Note: the PDK is modified. The flow below ran on ASAP7 with modified .lib files, in which the cells' delays, pin capacitances and power were randomly rescaled. The results are therefore not those of the original ASAP7. The other PDK files (.lef, .gds, wire RC) are unchanged.

===== config.mk =====
export PLATFORM = asap7
export DESIGN_NAME = mii_cmd_rx
export DESIGN_NICKNAME = d
export VERILOG_FILES = /design/src/rtl/mii_pkg.sv /design/src/rtl/mii_crc32.sv /design/src/rtl/mii_cmd_rx.sv
export SDC_FILE = /design/constraint.sdc
export NUM_CORES = 1
export LEC_CHECK = 0
export ABC_CLOCK_PERIOD_IN_PS = 745
export BUFFER_PORTS_ARGS = -buffer_cell BUFx2_ASAP7_75t_R
export CAP_MARGIN = 20
export CORE_UTILIZATION = 50
export CORNER = TC
export CTS_CLUSTER_SIZE = 12
export DETAILED_ROUTE_END_ITERATION = 7
export PLACE_DENSITY = 0.7
export REMOVE_ABC_BUFFERS = 1
export SLEW_MARGIN = 0
export SYNTH_ARGS = -nofsm -noshare
export SYNTH_HDL_FRONTEND = slang
export SYNTH_SLANG_ARGS = --single-unit
export TC_NLDM_LIB_FILES = /design/modified/asap7sc7p5t_AO_RVT_TT_nldm_211120.lib /design/modified/asap7sc7p5t_INVBUF_RVT_TT_nldm_220122.lib /design/modified/asap7sc7p5t_OA_RVT_TT_nldm_211120.lib /design/modified/asap7sc7p5t_SIMPLE_RVT_TT_nldm_211120.lib /design/modified/asap7sc7p5t_SEQ_RVT_TT_nldm_220123.lib

===== constraint.sdc =====
# times in ps, capacitances in fF
create_clock -name clk -period 745 [get_ports clk]
set_input_delay 74.5 -clock clk [delete_from_list [all_inputs] [get_ports clk]]
set_output_delay 74.5 -clock clk [all_outputs]
set_load 2 [all_outputs]

===== src/rtl/mii_pkg.sv =====
// Shared constants and types for the MII command receive path.
package mii_pkg;

  localparam logic [31:0] CRC_POLY    = 32'hedb88320;
  localparam logic [31:0] CRC_RESIDUE = 32'hdebb20e3;
  localparam logic [31:0] CRC_INIT    = 32'hffffffff;

  localparam logic [11:0] MIN_NIBBLES = 12'd128;
  localparam logic [11:0] MAX_NIBBLES = 12'd3036;

  typedef enum logic [2:0] {
    WAIT_IDLE = 3'd0,
    IDLE      = 3'd1,
    PRE       = 3'd2,
    BODY      = 3'd3,
    DROP      = 3'd4
  } rx_state_t;

endpackage


===== src/rtl/mii_crc32.sv =====
// Reflected CRC-32 register advancing one nibble (LSB first) per enabled cycle.
module mii_crc32
  import mii_pkg::*;
(
  input  logic        clk,
  input  logic        rst_n,
  input  logic        clear,
  input  logic        enable,
  input  logic [3:0]  data,
  output logic [31:0] crc
);

  function automatic logic [31:0] crc_nibble(input logic [31:0] c, input logic [3:0] d);
    logic [31:0] r;
    logic        fb;
    r = c;
    for (int i = 0; i < 4; i++) begin
      fb = r[0] ^ d[i];
      r  = {1'b0, r[31:1]} ^ (fb ? CRC_POLY : 32'h0);
    end
    return r;
  endfunction

  always_ff @(posedge clk or negedge rst_n) begin
    if (!rst_n) begin
      crc <= CRC_INIT;
    end else if (clear) begin
      crc <= CRC_INIT;
    end else if (enable) begin
      crc <= crc_nibble(crc, data);
    end
  end

endmodule


===== src/rtl/mii_cmd_rx.sv =====
// MII receive deframer: address/type/length/FCS checks and command field capture.
module mii_cmd_rx
  import mii_pkg::*;
#(
  parameter logic [47:0] MAC       = 48'h02_00_00_00_00_01,
  parameter logic [15:0] ETHERTYPE = 16'h5555
) (
  input  logic        clk,
  input  logic        rst_n,
  input  logic [3:0]  mii_D,
  input  logic        mii_DV,
  input  logic        mii_ER,
  output logic [19:0] command,
  output logic [2:0]  opcode,
  output logic [7:0]  seqnum,
  output logic        strobe,
  output logic        tx_strobe,
  output logic [15:0] good_count,
  output logic [15:0] bad_count
);

  rx_state_t   state;
  logic [11:0] nib_cnt;
  logic [3:0]  low_nib;
  logic        seen_pre;
  logic        not_mac;
  logic        not_bcast;
  logic        type_bad;
  logic [7:0]  seq_sh;
  logic [2:0]  op_sh;
  logic [19:0] cmd_sh;
  logic        strobe_d1;
  logic [31:0] crc;

  logic [10:0] byte_idx;
  logic [7:0]  rx_byte;
  logic        byte_done;
  logic        body_nib;
  logic        sfd;
  logic        verdict;
  logic        accept;
  logic        drop_end;
  logic [7:0]  mac_byte;

  assign byte_idx  = nib_cnt[11:1];
  assign byte_done = nib_cnt[0];
  assign rx_byte   = {mii_D, low_nib};
  assign body_nib  = (state == BODY) && mii_DV && !mii_ER;
  assign sfd       = (state == PRE) && mii_DV && !mii_ER && (mii_D == 4'hd) && seen_pre;
  assign verdict   = (state == BODY) && !mii_DV;
  assign drop_end  = (state == DROP) && !mii_DV;
  assign accept    = verdict && !(not_mac && not_bcast) && !type_bad &&
                     (crc == CRC_RESIDUE) && (nib_cnt >= MIN_NIBBLES) &&
                     (nib_cnt <= MAX_NIBBLES) && !nib_cnt[0];

  always_comb begin
    mac_byte = 8'h00;
    case (byte_idx)
      11'd0:   mac_byte = MAC[47:40];
      11'd1:   mac_byte = MAC[39:32];
      11'd2:   mac_byte = MAC[31:24];
      11'd3:   mac_byte = MAC[23:16];
      11'd4:   mac_byte = MAC[15:8];
      11'd5:   mac_byte = MAC[7:0];
      default: mac_byte = 8'h00;
    endcase
  end

  mii_crc32 u_crc (
    .clk    (clk),
    .rst_n  (rst_n),
    .clear  (sfd),
    .enable (body_nib),
    .data   (mii_D),
    .crc    (crc)
  );

  // The nibble sampled while leaving IDLE counts as preamble too.
  always_ff @(posedge clk or negedge rst_n) begin
    if (!rst_n) begin
      state    <= WAIT_IDLE;
      seen_pre <= 1'b0;
    end else begin
      case (state)
        WAIT_IDLE: if (!mii_DV) state <= IDLE;
        IDLE: begin
          if (mii_DV) begin
            state    <= PRE;
            seen_pre <= (mii_D == 4'h5) && !mii_ER;
          end
        end
        PRE: begin
          if (!mii_DV)                 state <= IDLE;
          else if (mii_ER)             state <= DROP;
          else if (mii_D == 4'h5)      seen_pre <= 1'b1;
          else if (sfd)                state <= BODY;
          else                         state <= DROP;
        end
        BODY: begin
          if (!mii_DV)     state <= IDLE;
          else if (mii_ER) state <= DROP;
        end
        DROP:    if (!mii_DV) state <= IDLE;
        default: state <= WAIT_IDLE;
      endcase
    end
  end

  always_ff @(posedge clk or negedge rst_n) begin
    if (!rst_n) begin
      nib_cnt   <= 12'd0;
      low_nib   <= 4'h0;
      not_mac   <= 1'b0;
      not_bcast <= 1'b0;
      type_bad  <= 1'b0;
      seq_sh    <= 8'h00;
      op_sh     <= 3'd0;
      cmd_sh    <= 20'h0;
    end else if (sfd) begin
      nib_cnt   <= 12'd0;
      low_nib   <= 4'h0;
      not_mac   <= 1'b0;
      not_bcast <= 1'b0;
      type_bad  <= 1'b0;
      seq_sh    <= 8'h00;
      op_sh     <= 3'd0;
      cmd_sh    <= 20'h0;
    end else if (body_nib) begin
      if (nib_cnt != 12'hfff) nib_cnt <= nib_cnt + 12'd1;
      if (!byte_done) begin
        low_nib <= mii_D;
      end else begin
        case (byte_idx)
          11'd0, 11'd1, 11'd2, 11'd3, 11'd4, 11'd5: begin
            if (rx_byte != mac_byte) not_mac   <= 1'b1;
            if (rx_byte != 8'hff)    not_bcast <= 1'b1;
          end
          11'd12:  if (rx_byte != ETHERTYPE[15:8]) type_bad <= 1'b1;
          11'd13:  if (rx_byte != ETHERTYPE[7:0])  type_bad <= 1'b1;
          11'd14:  seq_sh <= rx_byte;
          11'd15:  op_sh <= rx_byte[2:0];
          11'd16:  cmd_sh[7:0] <= rx_byte;
          11'd17:  cmd_sh[15:8] <= rx_byte;
          11'd18:  cmd_sh[19:16] <= rx_byte[3:0];
          default: ;
        endcase
      end
    end
  end

  // tx_strobe trails strobe by two flops so the reply starts after data is latched.
  always_ff @(posedge clk or negedge rst_n) begin
    if (!rst_n) begin
      command    <= 20'h0;
      opcode     <= 3'd0;
      seqnum     <= 8'h00;
      strobe     <= 1'b0;
      strobe_d1  <= 1'b0;
      tx_strobe  <= 1'b0;
      good_count <= 16'h0;
      bad_count  <= 16'h0;
    end else begin
      strobe_d1 <= strobe;
      tx_strobe <= strobe_d1;
      if (accept) begin
        command    <= cmd_sh;
        opcode     <= op_sh;
        seqnum     <= seq_sh;
        strobe     <= ~strobe;
        good_count <= good_count + 16'd1;
      end else if (verdict || drop_end) begin
        bad_count  <= bad_count + 16'd1;
      end
    end
  end

endmodule


===== asap7_excerpts/config.mk =====
# Some lines of asap7/config.mk
# The design's config.mk overrides what is set with ?=.
export DONT_USE_CELLS          = *x1p*_ASAP7* *xp*_ASAP7*
export DONT_USE_CELLS          += SDF* ICG*
export IO_PLACER_H             ?= M4
export IO_PLACER_V             ?= M5
export MIN_ROUTING_LAYER       ?= M2
export MIN_CLK_ROUTING_LAYER   ?= M4
export MAX_ROUTING_LAYER       ?= M7

===== asap7_excerpts/tech.lef =====
# Some lines of asap7/lef/asap7_tech_1x_201209.lef
LAYER M2
  TYPE ROUTING ;
  DIRECTION HORIZONTAL ;
  WIDTH 0.018 ;
  PITCH 0.045 0.036 ;
END M2
LAYER M3
  TYPE ROUTING ;
  DIRECTION VERTICAL ;
  PITCH 0.036 ;
  WIDTH 0.018 ;
END M3
LAYER M4
  TYPE ROUTING ;
  DIRECTION HORIZONTAL ;
  PITCH 0.048 ;
  WIDTH 0.024 ;
END M4
LAYER M5
  TYPE ROUTING ;
  DIRECTION VERTICAL ;
  PITCH 0.048 ;
  WIDTH 0.024 ;
END M5
LAYER M6
  TYPE ROUTING ;
  DIRECTION HORIZONTAL ;
  PITCH 0.064 ;
  WIDTH 0.032 ;
END M6
LAYER M7
  TYPE ROUTING ;
  DIRECTION VERTICAL ;
  PITCH 0.064 ;
  WIDTH 0.032 ;
  TYPE ROUTING ;
  DIRECTION VERTICAL ;
END M7
# Some lines of asap7/lef/asap7sc7p5t_28_R_1x_220121a.lef
SITE asap7sc7p5t
  CLASS CORE ;
  SIZE 0.054 BY 0.270 ;
END asap7sc7p5t

===== asap7_excerpts/setRC.tcl =====
# Some lines of asap7/setRC.tcl
# Resistance in kohm and capacitance in fF, per um of wire. Final timing uses extracted values instead.
set_layer_rc -layer M2 -resistance 4.62311E-02 -capacitance 1.84542E-01
set_layer_rc -layer M3 -resistance 3.63251E-02 -capacitance 1.53955E-01
set_layer_rc -layer M4 -resistance 2.03083E-02 -capacitance 1.89434E-01
set_layer_rc -layer M5 -resistance 1.93005E-02 -capacitance 1.71593E-01
set_layer_rc -layer M6 -resistance 1.18619E-02 -capacitance 1.76146E-01
set_layer_rc -layer M7 -resistance 1.25311E-02 -capacitance 1.47030E-01
set_wire_rc -signal -resistance 3.23151E-02 -capacitance 1.73323E-01
set_wire_rc -clock -resistance 5.13971E-02 -capacitance 1.44549E-01

===== asap7_excerpts/modified/cells.lib =====
/* modified .lib (not the original values) */
/* An excerpt, not the whole library; the values are the modified ones that the flow read. Cells:
   for some kinds of gate, the type with the most total area after synthesis of the first run. Some
   cells of the worst setup path after synthesis of the first run are included. Some of that path's
   arcs have their delay table, with only the index points near the path's slews and loads. Where
   several tables fit an arc's edges, the slowest sets its delay; tables that set no delay on this
   path are left out. Further tables are examples, with their first few index points only. Units and
   nominal conditions, the same in each file, are given once. Everything else is left out. */
/* /design/modified/asap7sc7p5t_AO_RVT_TT_nldm_211120.lib (modified) */
library (asap7sc7p5t_AO_RVT_TT_nldm_211120) {
  delay_model : table_lookup;
  capacitive_load_unit (1,ff);
  leakage_power_unit : "1pW";
  time_unit : "1ps";
  voltage_unit : "1V";
  nom_voltage : 0.7;
  lu_table_template (delay_template_7x7_x1) {
    variable_1 : input_net_transition;
    variable_2 : total_output_net_capacitance;
  }
  cell (AO21x1_ASAP7_75t_R) {
    area : 0.08748;
    pin (Y) {
      direction : output;
      function : "(A1 * A2) + (B)";
      timing () {
        related_pin : "A2";
        timing_sense : positive_unate;
        timing_type : combinational;
        cell_rise (delay_template_7x7_x1) {
          index_1 ("10, 20, 40");
          index_2 ("0.72, 1.44, 2.88");
          values ( \
            "24.7444, 29.1921, 37.301", \
            "28.6512, 33.0827, 41.2266", \
            "34.066, 38.6145, 46.9668" \
          );
        }
      }
      timing () {
        related_pin : "B";
        timing_sense : positive_unate;
        timing_type : combinational;
        when : "(!A1 * A2)";
        cell_rise (delay_template_7x7_x1) {
          index_1 ("40, 80, 160");
          index_2 ("0.72, 1.44");
          values ( \
            "30.55, 34.8015", \
            "38.1518, 42.5091", \
            "47.9979, 52.6264" \
          );
        }
      }
    }
    pin (A1) {
      direction : input;
      capacitance : 0.417019;
    }
    pin (A2) {
      direction : input;
      capacitance : 0.427515;
    }
    pin (B) {
      direction : input;
      capacitance : 0.428053;
    }
  }
  cell (AOI21x1_ASAP7_75t_R) {
    area : 0.11664;
    leakage_power () {
      value : 48.2444;
    }
    pin (Y) {
      direction : output;
      function : "(!A1 * !B) + (!A2 * !B)";
    }
    pin (A1) {
      direction : input;
      capacitance : 0.83439;
    }
    pin (A2) {
      direction : input;
      capacitance : 0.722467;
    }
    pin (B) {
      direction : input;
      capacitance : 0.850778;
    }
  }
}
/* /design/modified/asap7sc7p5t_INVBUF_RVT_TT_nldm_220122.lib (modified) */
library (asap7sc7p5t_INVBUF_RVT_TT_nldm_211120) {
  lu_table_template (delay_template_7x7_x1) {
    variable_1 : input_net_transition;
    variable_2 : total_output_net_capacitance;
  }
  power_lut_template (power_template_7x7_x1) {
    variable_1 : input_transition_time;
    variable_2 : total_output_net_capacitance;
  }
  cell (BUFx2_ASAP7_75t_R) {
    area : 0.0729;
    leakage_power () {
      value : 75.0343;
    }
    pin (Y) {
      direction : output;
      function : "A";
      internal_power () {
        related_pin : "A";
        rise_power (power_template_7x7_x1) {
          index_1 ("5, 10, 20");
          index_2 ("1.44, 2.88, 5.76");
          values ( \
            "0.172055, 0.180283, 0.187713", \
            "0.168447, 0.175991, 0.184405", \
            "0.160935, 0.165752, 0.171154" \
          );
        }
      }
    }
    pin (A) {
      direction : input;
      capacitance : 0.486194;
    }
  }
  cell (BUFx3_ASAP7_75t_R) {
    area : 0.08748;
    pin (Y) {
      direction : output;
      function : "A";
      timing () {
        related_pin : "A";
        timing_sense : positive_unate;
        timing_type : combinational;
        cell_rise (delay_template_7x7_x1) {
          index_1 ("10, 20, 40");
          index_2 ("2.88, 5.76, 11.52");
          values ( \
            "37.446, 45.5459, 60.6847", \
            "43.7196, 51.7651, 66.7415", \
            "53.8925, 62.0726, 77.2378" \
          );
        }
      }
    }
    pin (A) {
      direction : input;
      capacitance : 0.572927;
    }
  }
  cell (INVx1_ASAP7_75t_R) {
    area : 0.04374;
    leakage_power () {
      value : 21.4867;
    }
    pin (Y) {
      direction : output;
      function : "!A";
      timing () {
        related_pin : "A";
        timing_sense : negative_unate;
        timing_type : combinational;
        cell_rise (delay_template_7x7_x1) {
          index_1 ("20, 40, 80");
          index_2 ("1.44, 2.88");
          values ( \
            "18.475, 25.6092", \
            "25.0453, 34.1657", \
            "34.0292, 46.8762" \
          );
        }
      }
    }
    pin (A) {
      direction : input;
      capacitance : 0.508341;
    }
  }
}
/* /design/modified/asap7sc7p5t_OA_RVT_TT_nldm_211120.lib (modified) */
library (asap7sc7p5t_OA_RVT_TT_nldm_211120) {
  lu_table_template (delay_template_7x7_x1) {
    variable_1 : input_net_transition;
    variable_2 : total_output_net_capacitance;
  }
  cell (OA21x2_ASAP7_75t_R) {
    area : 0.10206;
    leakage_power () {
      value : 94.2457;
    }
    pin (Y) {
      direction : output;
      function : "(A1 * B) + (A2 * B)";
      timing () {
        related_pin : "A1";
        timing_sense : positive_unate;
        timing_type : combinational;
        cell_rise (delay_template_7x7_x1) {
          index_1 ("5, 10, 20");
          index_2 ("1.44, 2.88");
          values ( \
            "23.9798, 28.1725", \
            "25.7088, 29.8987", \
            "29.4722, 33.5984" \
          );
        }
      }
    }
    pin (A1) {
      direction : input;
      capacitance : 0.393826;
    }
    pin (A2) {
      direction : input;
      capacitance : 0.415273;
    }
    pin (B) {
      direction : input;
      capacitance : 0.406584;
    }
  }
}
/* /design/modified/asap7sc7p5t_SIMPLE_RVT_TT_nldm_211120.lib (modified) */
library (asap7sc7p5t_SIMPLE_RVT_TT_nldm_211120) {
  lu_table_template (delay_template_7x7_x1) {
    variable_1 : input_net_transition;
    variable_2 : total_output_net_capacitance;
  }
  power_lut_template (power_template_7x7_x1) {
    variable_1 : input_transition_time;
    variable_2 : total_output_net_capacitance;
  }
  cell (AND3x1_ASAP7_75t_R) {
    area : 0.08748;
    leakage_power () {
      value : 40.304;
    }
    pin (Y) {
      direction : output;
      function : "(A * B * C)";
    }
    pin (A) {
      direction : input;
      capacitance : 0.448214;
    }
    pin (B) {
      direction : input;
      capacitance : 0.420291;
    }
    pin (C) {
      direction : input;
      capacitance : 0.41974;
    }
  }
  cell (AND4x1_ASAP7_75t_R) {
    area : 0.10206;
    pin (Y) {
      direction : output;
      function : "(A * B * C * D)";
      timing () {
        related_pin : "A";
        timing_sense : positive_unate;
        timing_type : combinational;
        cell_rise (delay_template_7x7_x1) {
          index_1 ("40, 80");
          index_2 ("2.88, 5.76");
          values ( \
            "63.2736, 80.0262", \
            "73.3009, 90.4664" \
          );
        }
      }
      timing () {
        related_pin : "B";
        timing_sense : positive_unate;
        timing_type : combinational;
        cell_rise (delay_template_7x7_x1) {
          index_1 ("40, 80, 160");
          index_2 ("0.72, 1.44");
          values ( \
            "48.4641, 54.1677", \
            "57.176, 63.014", \
            "69.58, 75.6429" \
          );
        }
      }
    }
    pin (A) {
      direction : input;
      capacitance : 0.451911;
    }
    pin (B) {
      direction : input;
      capacitance : 0.419916;
    }
    pin (C) {
      direction : input;
      capacitance : 0.417471;
    }
    pin (D) {
      direction : input;
      capacitance : 0.431512;
    }
  }
  cell (NAND2x1_ASAP7_75t_R) {
    area : 0.08748;
    leakage_power () {
      value : 69.339;
    }
    pin (Y) {
      direction : output;
      function : "(!A) + (!B)";
      timing () {
        related_pin : "A";
        timing_sense : negative_unate;
        timing_type : combinational;
        cell_rise (delay_template_7x7_x1) {
          index_1 ("5, 10, 20");
          index_2 ("0.72, 1.44, 2.88");
          values ( \
            "12.1412, 15.6093, 22.3737", \
            "14.1482, 17.7302, 24.472", \
            "18.4283, 21.9428, 28.7681" \
          );
        }
      }
    }
    pin (A) {
      direction : input;
      capacitance : 0.742637;
    }
    pin (B) {
      direction : input;
      capacitance : 0.742748;
    }
  }
  cell (NOR2x1_ASAP7_75t_R) {
    area : 0.08748;
    leakage_power () {
      value : 59.9058;
    }
    pin (Y) {
      direction : output;
      function : "(!A * !B)";
      timing () {
        related_pin : "A";
        timing_sense : negative_unate;
        timing_type : combinational;
        cell_rise (delay_template_7x7_x1) {
          index_1 ("5, 10, 20");
          index_2 ("0.72, 1.44, 2.88");
          values ( \
            "11.5852, 15.0874, 21.9867", \
            "13.4621, 16.9919, 23.9271", \
            "16.4421, 20.3699, 27.3423" \
          );
        }
      }
    }
    pin (A) {
      direction : input;
      capacitance : 0.690938;
    }
    pin (B) {
      direction : input;
      capacitance : 0.701854;
    }
  }
  cell (OR4x1_ASAP7_75t_R) {
    area : 0.10206;
    leakage_power () {
      value : 47.9665;
    }
    pin (Y) {
      direction : output;
      function : "(A) + (B) + (C) + (D)";
      timing () {
        related_pin : "A";
        timing_sense : positive_unate;
        timing_type : combinational;
        cell_rise (delay_template_7x7_x1) {
          index_1 ("5, 10, 20");
          index_2 ("0.72, 1.44, 2.88");
          values ( \
            "20.1098, 24.6777, 33.3539", \
            "22.6352, 27.1815, 35.8658", \
            "26.9784, 31.5274, 40.223" \
          );
        }
      }
    }
    pin (A) {
      direction : input;
      capacitance : 0.405399;
    }
    pin (B) {
      direction : input;
      capacitance : 0.375261;
    }
    pin (C) {
      direction : input;
      capacitance : 0.372488;
    }
    pin (D) {
      direction : input;
      capacitance : 0.385718;
    }
  }
  cell (TIEHIx1_ASAP7_75t_R) {
    area : 0.04374;
    leakage_power () {
      value : 0.341965;
    }
    pin (H) {
      direction : output;
      function : "1";
    }
  }
  cell (XNOR2x2_ASAP7_75t_R) {
    area : 0.16038;
    leakage_power () {
      value : 120.634;
    }
    pin (Y) {
      direction : output;
      function : "(A * B) + (!A * !B)";
      timing () {
        related_pin : "A";
        timing_sense : positive_unate;
        timing_type : combinational;
        when : "B";
        cell_rise (delay_template_7x7_x1) {
          index_1 ("5, 10");
          index_2 ("1.44, 2.88, 5.76");
          values ( \
            "41.1131, 48.0516, 59.9671", \
            "43.2808, 50.2184, 62.1362" \
          );
        }
      }
      internal_power () {
        related_pin : "B";
        when : "!A";
        rise_power (power_template_7x7_x1) {
          index_1 ("5, 10, 20");
          index_2 ("1.44, 2.88");
          values ( \
            "0.675774, 0.68659", \
            "0.67031, 0.680678", \
            "0.662265, 0.672633" \
          );
        }
      }
    }
    pin (A) {
      direction : input;
      capacitance : 0.641952;
    }
    pin (B) {
      direction : input;
      capacitance : 0.62063;
    }
  }
}
/* /design/modified/asap7sc7p5t_SEQ_RVT_TT_nldm_220123.lib (modified) */
library (asap7sc7p5t_SEQ_RVT_TT_nldm_220123) {
  lu_table_template (delay_template_7x7) {
    variable_1 : input_net_transition;
    variable_2 : total_output_net_capacitance;
  }
  power_lut_template (passive_power_template_7x1) {
    variable_1 : input_transition_time;
  }
  cell (DFFASRHQNx1_ASAP7_75t_R) {
    area : 0.37908;
    leakage_power () {
      value : 112.536;
    }
    pin (QN) {
      direction : output;
      function : "IQN";
      timing () {
        related_pin : "CLK";
        timing_sense : non_unate;
        timing_type : rising_edge;
        cell_fall (delay_template_7x7) {
          index_1 ("5, 10");
          index_2 ("0.72, 1.44, 2.88");
          values ( \
            "80.5671, 89.5248, 103.513", \
            "83.2028, 92.1812, 106.176" \
          );
        }
      }
    }
    pin (CLK) {
      direction : input;
      capacitance : 0.421238;
      internal_power () {
        when : "(!D * !RESETN * !SETN * !QN)";
        rise_power (passive_power_template_7x1) {
          index_1 ("5, 10, 20");
          values ( \
            "0.312406, 0.309006, 0.303297" \
          );
        }
      }
    }
    pin (D) {
      direction : input;
      capacitance : 0.511128;
    }
    pin (RESETN) {
      direction : input;
      capacitance : 0.673209;
    }
    pin (SETN) {
      direction : input;
      capacitance : 0.9823;
    }
    ff (IQN,IQNN) {
      clear : "!SETN";
      clocked_on : "CLK";
      next_state : "!D";
      preset : "!RESETN";
    }
  }
}

(results with the modified .lib)
The excerpt's cells in the synthesized netlist of the first run.
Instances and area: DFFASRHQNx1 (number 152, area 57.620 um^2); BUFx2 (number 112, area 8.165 um^2); XNOR2x2 (number 49, area 7.859 um^2); OA21x2 (number 72, area 7.348 um^2); NAND2x1 (number 62, area 5.424 um^2); INVx1 (number 111, area 4.855 um^2); AND3x1 (number 40, area 3.499 um^2); OR4x1 (number 33, area 3.368 um^2); NOR2x1 (number 33, area 2.887 um^2); AOI21x1 (number 21, area 2.449 um^2); AO21x1 (number 26, area 2.274 um^2); AND4x1 (number 19, area 1.939 um^2); BUFx3 (number 5, area 0.437 um^2); TIEHIx1 (number 1, area 0.044 um^2); other types (17) (number 112, area 13.195 um^2); all cells (number 848, area 121.364 um^2).

Worst setup path after synthesis of the first run, arc by arc. OpenSTA, ideal clock, no wires.

Kind: register to register. Launch clock arrival: 0.0 ps.

Arcs: DFFASRHQNx1 (timing arc CLK to QN, edges rise to fall, input slew 0.0 ps, fanout 5, load 2.43 fF, arc delay 96.4 ps, output arrival 96.4 ps); INVx1 (timing arc A to Y, edges fall to rise, input slew 53.7 ps, fanout 6, load 2.83 fF, arc delay 38.1 ps, output arrival 134.6 ps); AND4x1 (timing arc A to Y, edges rise to rise, input slew 45.1 ps, fanout 5, load 3.47 fF, arc delay 68.0 ps, output arrival 202.6 ps); AND4x1 (timing arc B to Y, edges rise to rise, input slew 52.9 ps, fanout 1, load 0.57 fF, arc delay 50.1 ps, output arrival 252.7 ps); BUFx3 (timing arc A to Y, edges rise to rise, input slew 19.3 ps, fanout 10, load 6.42 fF, arc delay 53.0 ps, output arrival 305.7 ps); AO21x1 (timing arc B to Y, edges rise to rise, input slew 44.1 ps, fanout 1, load 0.57 fF, arc delay 30.5 ps, output arrival 336.2 ps); BUFx3 (timing arc A to Y, edges rise to rise, input slew 13.5 ps, fanout 7, load 4.78 fF, arc delay 45.0 ps, output arrival 381.1 ps); BUFx3 (timing arc A to Y, edges rise to rise, input slew 35.1 ps, fanout 10, load 4.78 fF, arc delay 56.8 ps, output arrival 437.9 ps); AO21x1 (timing arc A2 to Y, edges rise to rise, input slew 36.1 ps, fanout 1, load 0.49 fF, arc delay 31.5 ps, output arrival 469.5 ps); BUFx2 (timing arc A to Y, edges rise to rise, input slew 13.2 ps, fanout 1, load 0.51 fF, arc delay 34.3 ps, output arrival 503.7 ps).

Arrival time: 503.7 ps. Required time: 710.8 ps. Setup slack: 207.1 ps.

(results with the modified .lib)
==> out/metrics.yaml, run 1 <==
status: "complete, no violations"
power_mw: 0.980
io_buffers: 72
dp.cells: 1074
drive_gt1_frac: 0.282
p_seq_frac: 0.389
rsz0062_at_grt: "no"
endpoint_kind: "flop"
p_per_area_mw_per_mm2: 7170
synth.avg_cell_area_um2: 0.143
die_h_um: 17.6
leakagePower_nw: 46.6
cts_buffer_depth: 2
synth_commonest_cells: "DFFASRHQNx1 (152), BUFx2 (112), INVx1 (111), OA21x2 (72), NAND2x1 (62)"
ys_types: 31
grt_pass1_vias: 6770
grt_usage: 0.0835
crit_arrival_ps: 735
peakVddDrop_mv: 2.68
hp-class: "in -> reg"
tightest_slew_ps: 223
final_antenna_net_count: 0
start_util: 0.507
clock_latency_ps: 174
fin_area_um2: 137
maxCapViolCount: 0
yosysWarningCount: 1
io_pins: 73
min_period_ps: 591
core_area_um2: 239
nets: 1003
synth_most_common_cell: "DFFASRHQNx1"
crit_path_start_kind: "flop"
synth_largest_area_cell: "DFFASRHQNx1"
fin_crit_sh: 0.793
slew_headroom: 0.303
seq_area_frac_synth: 0.475
drt_iter0_drc: 160
syn2layout_area_growth_pct: 12.6
routed_via_density: 6.80
tns_ps: 0
power_switching_mw: 0.284
grt_overflow_total: 0
startpoint: "u_crc.crc[26]$_DFFE_PN1P_"
crit_path_end: "good_count[15]$_DFFE_PN0P_"
drtPass1Iterations: 4
ys_ff_latch: 152
final_cells: 1122
vias: 7634
grt_max_degree: 63
rows: 57
clock_skew_ps: 10.6
switching_share: 0.290
tritoncts: "done"
drc: 0
r2r_cells: 6
hold_violations: 0
diodes: 0
reg2reg_slack_ps: 154
cts.clk_slew.worst_paths_ps: 35
grt_pass1_wl_um: 3350
pre_cts_slack_ps: 138
maxSlewViolCount: 0
synth_area_um2: 121
finalSetupViolations: 0
p_comb_frac: 0.390
die-area_um2: 309
routed_wl_um: 2090
syn_inst: 848
cts-root-buf: "BUFx4"
wl_per_cell_um: 1.86
p_int_mw: 0.696
fmax_mhz: 1690
cp_max_fo: 24
dpl_cell_area_um2: 129
cts_htree_levels: 4
cts_made_buffers: 17
numClockSinks: 152
power.share.clock: 0.221
r2r_start: "u_crc.crc[26]$_DFFE_PN1P_"
synth_flop_cell: "DFFASRHQNx1"
worstSetupPathType: "reg -> reg"
required_ps: 889
routabilityCongestion: 0.563
synthArstFlopShare: 1.00
detailed_place_hpwl_um: 1440
die_w_um: 17.6
netlist_top_cells_area: "DFFASRHQNx1 (47%), BUFx2 (6.7%), XNOR2x2 (6.5%), OA21x2 (6.1%), NAND2x1 (4.5%)"
netlist.area_leader.share: 0.475
setup_ws_ps: 154
r2r-end: "good_count[15]$_DFFE_PN0P_"
[worst min path at each step]
stage                              from  depth (start not counted)                        to  slack [ps]
finish                         mii_D[3]                          5     cmd_sh[7]$_DFFE_PN0P_           5
global placement    strobe_d1$_DFF_PN0_                          1       tx_strobe$_DFF_PN0_          71
detailed placement  strobe_d1$_DFF_PN0_                          1       tx_strobe$_DFF_PN0_          71
CTS                              mii_ER                          5      seen_pre$_DFFE_PN0P_           3
global route                   mii_D[3]                          5     cmd_sh[7]$_DFFE_PN0P_         0.8
floorplan                         rst_n                          0  u_crc.crc[0]$_DFFE_PN1P_          33
[power groups by stage]
stage	Sequential [mW]	Clock [mW]	Combinational, mW
after global routing	0.386	0.227	0.398
final	0.381	0.217	0.382
after CTS	0.381	0.218	0.383
after floorplan	0.379	0	0.336
after global placement	0.389	0	0.378
after detailed placement	0.390	0	0.380
[logic make-up (layout without fill, tap and decap cells)]
family,after synthesis,after routing,share of synthesized area
AOI/OAI and AO/OA,139,139,0.121
xor gates and xnor gates,67,67,0.0894
and+or+nand+nor,260,260,0.202
buffers and inverters,229,238,0.112
other,1,152,0.000360
DFF,152,152,0.475
[critical path, stage by stage (launching register included)]
cell and delay [ps]:
DFFASRHQNx1 111, OR4x1 64, OR5x1 81, OR3x1 50, OR4x2 112, OR4x1 82
XNOR2x2 58
[state kept, by name, indices dropped and copies added (netlist names), 8 cells and up]
register / count
seqnum: 8
good_count: 16
seq_sh: 8
bad_count: 16
cmd_sh: 20
command: 20
nib_cnt: 12
u_crc.crc: 32
[cell usage in the layout, fill, tap and decap left out, drive strengths merged, types with 19 or more instances in the layout]
cell type    n
TIEHI      152
AO21        26
OR3         36
AND4        19
AOI21       21
DFFASRHQN  152
XNOR2       56
AND3        40
OA21        72
OR4         34
BUF        112
INV        118
NOR2        33
NAND2       62
[per-layer routing]
metal / track usage / routed length [µm] / vias to the layer above
M1: - / - / 2848
M2: 0.204 / 812 / 4319
M3: 0.164 / 1050 / 399
M4: 0.0199 / 169 / 66
M5: 0.0239 / 60 / 2
M6: 0 / 0 / 0
M7: 0 / 0 / -
[area by class of cell]
cell class,count,area [µm²]
Inverter,111,4.86
Timing Repair Buffer,95,7.29
Clock buffer,17,3.37
Sequential cell,152,57.6
Fill cell,1274,103
Clock inverter,15,3.41
Multi-Input combinational cell,466,50.1
Tie cell,152,6.65
Tap cell,114,3.32
[through the flow]
step | util | hold slack [ps]
2_1_floorplan | - | 33.4
5_1_grt | 0.571 | 0.809
3_5_place_dp | 0.537 | 71.2
4_1_cts | 0.570 | 2.65
6_report | 0.571 | 4.65
3_3_place_gp | 0.537 | 70.8
[timing repair]
| item | in CTS | in global routing |
|---|---|---|
| endpoints found under the setup margin | 0 | 0 |
| hold buffers | 15 | 1 |
| hold endpoints to repair | 91 | 1 |
| setup buffers | 0 | 0 |
Note: power is estimated with default switching activity, not from simulation.
==> run 2, diff against run 1 <==
Settings changed: ABC_AREA from default to 1, ABC_CLOCK_PERIOD_IN_PS 745 to 540, PLACE_DENSITY 0.7 to 0.73.
Clock period 745 ps to 540 ps, I/O delays scaled along.
(results with the modified .lib)
==> run 2 against run 1 <==
Combinational power is 37% higher. Sequential power is 20% higher. Clock skew is 1.7 ps higher. Maximum frequency is 21% higher. Hold slack better by 2.9 ps. Die area is 13% higher. Count of clock-buffer cells in the layout is 4 higher. Utilization is 1.9 points higher. First-iteration DRC count is 4.4% higher. Power is 35% higher. Global-route usage is 0.37 points higher.
==> out/metrics.yaml, run 2 <==
layout_commonest_cell: "NAND2x1"
tritoncts: "done"
synth_largest_area_cell: "DFFASRHQNx1"
tns_ps: 0
wl_per_cell_um: 1.73
synth_flop_cell: "DFFASRHQNx1"
leakagePower_nw: 63.6
synth_most_common_cell: "NAND2x1"
clock_latency_ps: 175
hold_buffers: 21
peakVddDrop_mv: 3.07
fin_crit_sh: 0.905
cp_max_fo: 16
synth_area_um2: 139
crit_arrival_ps: 630
startpoint: "state[2]$_DFFE_PN0P_"
synth_commonest_cells: "NAND2x1 (216), INVx1 (170), DFFASRHQNx1 (152), OAI21x1 (125), NOR2x1 (110)"
seq_area_frac_synth: 0.416
syn2layout_area_growth_pct: 16.1
cts.clk_slew.worst_paths_ps: 34
seqCellArea_um2: 57.6
rows: 61
top_register: "u_crc.crc"
die_h_um: 18.6
detailed_place_hpwl_um: 1740
die-area_um2: 348
hold_violations: 0
grt_pass1_wl_um: 3950
largest_reg_flops: 32
yosysWarningCount: 1
post-cts-setup-buffers: 0
drive_gt1_frac: 0.190
hp-class: "in -> reg"
slew_headroom: 0.359
final_antenna_net_count: 0
drt_iter0_drc: 167
vias: 8864
io_pins: 73
synth_fa_ha_area_frac: 0
netlist.area_leader.share: 0.416
synthArstFlopShare: 1.00
syn_inst: 1008
synth-compound-area-share: 0.169
final_cells: 1391
synth_comb_area_leader: "simple AND/OR/NAND/NOR gates"
finalSetupViolations: 0
grt_max_degree: 65
dp.cells: 1337
nets: 1264
numClockSinks: 152
cts_buffer_depth: 2
multi_input_area_um2: 68.9
final_core_util: 0.589
io_buffers: 72
worstSetupPathType: "reg -> reg"
drc: 0
setup_ws_ps: 51.2
start_util: 0.508
grt_overflow_total: 0
r2r_cells: 9
maxCapViolCount: 0
yosys.area_share.simple: 0.269
routed_wl_um: 2400
fillCellCount: 1488
cts-root-buf: "BUFx4"
status: "complete, no violations"
crit_path_start_kind: "flop"
top_regs: "u_crc.crc (32), cmd_sh (20), command (20)"
clock_skew_ps: 12.4
cts_htree_levels: 4
maxSlewViolCount: 0
grt_usage: 0.0872
routabilityCongestion: 0.540
synthXorXnorAreaFrac: 0.0590
die_w_um: 18.6
cts_made_buffers: 17
routed_via_density: 6.37
core_area_um2: 273
crit_path_end: "seq_sh[5]$_DFFE_PN0P_"
synth.avg_cell_area_um2: 0.137
min_period_ps: 489
fmax_mhz: 2050
final_cell_mix: "NAND2x1 (216), INVx1 (170), DFFASRHQNx1 (152), TIEHIx1 (152), OAI21x1 (125)"
pre_cts_slack_ps: 59.4
ys_types: 33
p_per_area_mw_per_mm2: 8190
reg2reg_slack_ps: 51
drtPass1Iterations: 4
grt_pass1_vias: 8197
endpoint_kind: "flop"
netlist_top_cells_area: "DFFASRHQNx1 (42%), NAND2x1 (14%), OAI21x1 (11%), NOR2x1 (6.9%), INVx1 (5.4%)"
tightest_slew_ps: 205
r2r-end: "seq_sh[5]$_DFFE_PN0P_"
required_ps: 681
rsz0062_at_grt: "no"
diodes: 0
r2r_start: "state[2]$_DFFE_PN0P_"
ys_ff_latch: 152
-- run 2: per-layer routing --
layer | wire length, µm | vias to the layer above | global-route usage
M1 | - | 3444 | -
M2 | 950 | 4996 | 0.207
M3 | 1250 | 355 | 0.181
M4 | 152 | 69 | 0.0207
M5 | 50 | 0 | 0.0187
M6 | 0 | 0 | 0
M7 | 0 | - | 0
-- run 2: report_power, final --
part	leakage (nW)	switching (mW)	internal, mW
clock	4.46	0.145	0.189
combinational	49.7	0.243	0.283
sequential	9.43	0.0722	0.386
-- run 2: cell type report --
cell class	instances	area share
clock buffers	21	0.0274
clock inverters	11	0.0169
inverters	175	0.0480
multi-input cells	642	0.428
flip-flops and latches	152	0.358
well taps	122	0.0221
tie cells	152	0.0413
repair buffers	116	0.0583
-- run 2: worst max-delay path, stage by stage, from the launching register on --
cell and delay (ps):
DFFASRHQNx1 113, INVx2 33, NOR2x1 31, NAND3x1 41, NOR2x2 45, BUFx6f 64
AO21x1 41, NAND2x2 49, NAND2x1 22, OAI21x1 13
-- run 2: stage by stage --
stage	total power, mW	cell area (µm²)	hold WS, ps
2_1_floorplan	0.911	141	12.9
3_5_place_dp	0.987	152	70.8
4_1_cts	1.32	161	1.12
5_1_grt	1.37	161	3.06
3_3_place_gp	0.983	152	70.5
6_report	1.32	161	7.53
-- run 2: worst min-delay path by stage --
stage,start,endpoint,depth (start not counted)
floorplan,rst_n,u_crc.crc[0]$_DFFE_PN1P_,0
global placement,strobe_d1$_DFF_PN0_,tx_strobe$_DFF_PN0_,1
detailed placement,strobe_d1$_DFF_PN0_,tx_strobe$_DFF_PN0_,1
CTS,mii_D[2],not_mac$_DFFE_PN0P_,8
global route,mii_D[2],not_mac$_DFFE_PN0P_,8
finish,mii_D[2],not_mac$_DFFE_PN0P_,8
-- run 2: cell families (layout without fill, tap and decap cells) --
kind of cell	count (synthesis)	after routing
other	1	152
AOI/OAI and AO/OA	201	201
DFF	152	152
buffers and inverters	213	323
xor gates and xnor gates	51	51
and+or+nand+nor	390	390
==> run 3, diff against run 2 <==
Settings changed: CORE_ASPECT_RATIO from default to 1.5.
(results with the modified .lib)
==> run 3 against run 2 <==
Setup slack got worse by 18 ps. Maximum frequency is 3.6% lower. Count of clock-buffer cells in the layout is 4 higher. Largest power group unchanged. Critical endpoint is now u_crc.crc[15]$_DFFE_PN1P_. Power grew 1.8%. Hold slack gained 3.5 ps.
==> out/metrics.yaml, run 3 (synthesis gave the netlist of run 2 again) <==
status: "complete, no violations"
peakVddDrop_mv: 3.19
r2r_start: "state[0]$_DFFE_PN0P_"
cp_max_fo: 17
startpoint: "state[0]$_DFFE_PN0P_"
required_ps: 691
tritoncts: "done"
slew_headroom: 0.417
hold_violations: 0
fin_crit_sh: 0.939
final_antenna_net_count: 0
fmax_mhz: 1970
diodes: 0
tns_ps: 0
grt_usage: 0.0885
crit_path_start_kind: "flop"
reg2reg_slack_ps: 33
rsz0062_at_grt: "no"
crit_arrival_ps: 657
cts_htree_levels: 4
routed_via_density: 6.26
finalSetupViolations: 0
path_cells: "NOR3x2 -> NAND2x2 -> INVx2 -> NOR2x1 -> BUFx3 -> AO22x1 -> INVx1"
multi_input_area_um2: 68.9
drt_iter0_drc: 194
detailed_place_hpwl_um: 1800
wl_per_cell_um: 1.72
drtPass1Iterations: 3
io_pins: 73
drc: 0
clock_latency_ps: 177
leakagePower_nw: 63.9
p_per_area_mw_per_mm2: 8320
crit_path_end: "u_crc.crc[15]$_DFFE_PN1P_"
numClockSinks: 152
top_regs: "u_crc.crc (32), cmd_sh (20), command (20)"
max_stage_delay_ps: 132
cpMaxStageDelayCell: "DFFASRHQNx1"
nets: 1261
cts_made_buffers: 17
r2r_cells: 7
io_buffers: 72
cts-root-buf: "BUFx4"
worstSetupPathType: "reg -> reg"
grt_max_degree: 64
grt_pass1_wl_um: 4020
die_h_um: 22.4
cts.clk_slew.worst_paths_ps: 33
maxSlewViolCount: 0
path_buf_inv: 3
fillCellCount: 1513
min_period_ps: 507
maxCapViolCount: 0
die-area_um2: 349
clock_skew_ps: 10.7
routed_wl_um: 2440
start_util: 0.505
vias: 8863
endpoint_kind: "flop"
die_w_um: 15.6
largest_reg_flops: 32
pre_cts_slack_ps: 44.2
crit_cells: 7
routabilityCongestion: 0.538
seqCellArea_um2: 57.6
tightest_slew_ps: 187
rows: 75
cp_top_family: "buffers and inverters"
hp-class: "in -> reg"
r2r-end: "u_crc.crc[15]$_DFFE_PN1P_"
setup_ws_ps: 33.2
syn2layout_area_growth_pct: 16.4
grt_overflow_total: 0
final_cell_mix: "NAND2x1 (216), INVx1 (170), DFFASRHQNx1 (152), TIEHIx1 (152), OAI21x1 (125)"
cts_buffer_depth: 2
grt_pass1_vias: 8358
top_register: "u_crc.crc"
core_area_um2: 274
drive_gt1_frac: 0.188
layout_commonest_cell: "NAND2x1"
## run 3: cell types whose count changed in the layout (fill, tap and decap cells not counted), sizes merged
| cell | previous run | this run |
|---|---|---|
| BUF | 137 | 138 |
| CKINVDC | 6 | 3 |
| INV | 180 | 179 |
## run 3: per-layer routing
layer	vias up	wire, µm	track usage
M7	-	0	0
M6	0	0	0
M5	0	70	0.0275
M4	63	140	0.0199
M3	350	1390	0.202
M2	5012	833	0.179
M1	3438	-	-
## run 3: cell type report
cell class | count | share of cell area
inverter | 175 | 0.0479
multi-input combinational | 642 | 0.427
tap | 150 | 0.0271
clock buffer | 25 | 0.0337
tie | 152 | 0.0412
timing repair buffer | 113 | 0.0574
sequential | 152 | 0.357
clock inverter | 7 | 0.00859
## run 3: metrics by stage
step | total power, mW | hold WS, ps | area [µm²] | instances | util
after floorplan | 0.911 | 12.9 | 141 | 1121 | -
after global placement | 0.991 | 70.6 | 153 | 1363 | 0.557
after detailed placement | 0.995 | 72.2 | 153 | 1363 | 0.557
after CTS | 1.35 | 3.46 | 161 | 1415 | 0.588
after global routing | 1.39 | 0.576 | 161 | 1416 | 0.588
final | 1.34 | 11.0 | 161 | 1416 | 0.588
## run 3: repair_timing
| item | 4_1_cts | 5_1_grt |
|---|---|---|
| setup buffers | 0 | 0 |
| endpoints found under the hold margin | 103 | 1 |
| hold buffers | 20 | 1 |
## run 3: tightest hold or removal path, cell delays in order
cell and delay, ps:
BUFx2 30, BUFx2 51, NOR2x1 20, NAND3x1 13, AOI21x1 12, OAI21x1 9
OAI21x1 14, AOI21x1 11
## run 3: where the power goes
| group | switching [mW] | internal [mW] |
|---|---|---|
| combinational | 0.248 | 0.284 |
| sequential | 0.0725 | 0.386 |
| clock | 0.132 | 0.219 |
| total | 0.453 | 0.889 |
## run 3: worst min-delay path by stage
stage                        startpoint  slack (ps)  depth (start not counted)                        to
floorplan                         rst_n          13                          0  u_crc.crc[0]$_DFFE_PN1P_
detailed placement  strobe_d1$_DFF_PN0_          72                          1       tx_strobe$_DFF_PN0_
global route                   mii_D[3]         0.6                          5    cmd_sh[15]$_DFFE_PN0P_
finish                         mii_D[0]          11                          8       not_mac$_DFFE_PN0P_
global placement    strobe_d1$_DFF_PN0_          71                          1       tx_strobe$_DFF_PN0_
CTS                            mii_D[2]           3                          8       not_mac$_DFFE_PN0P_
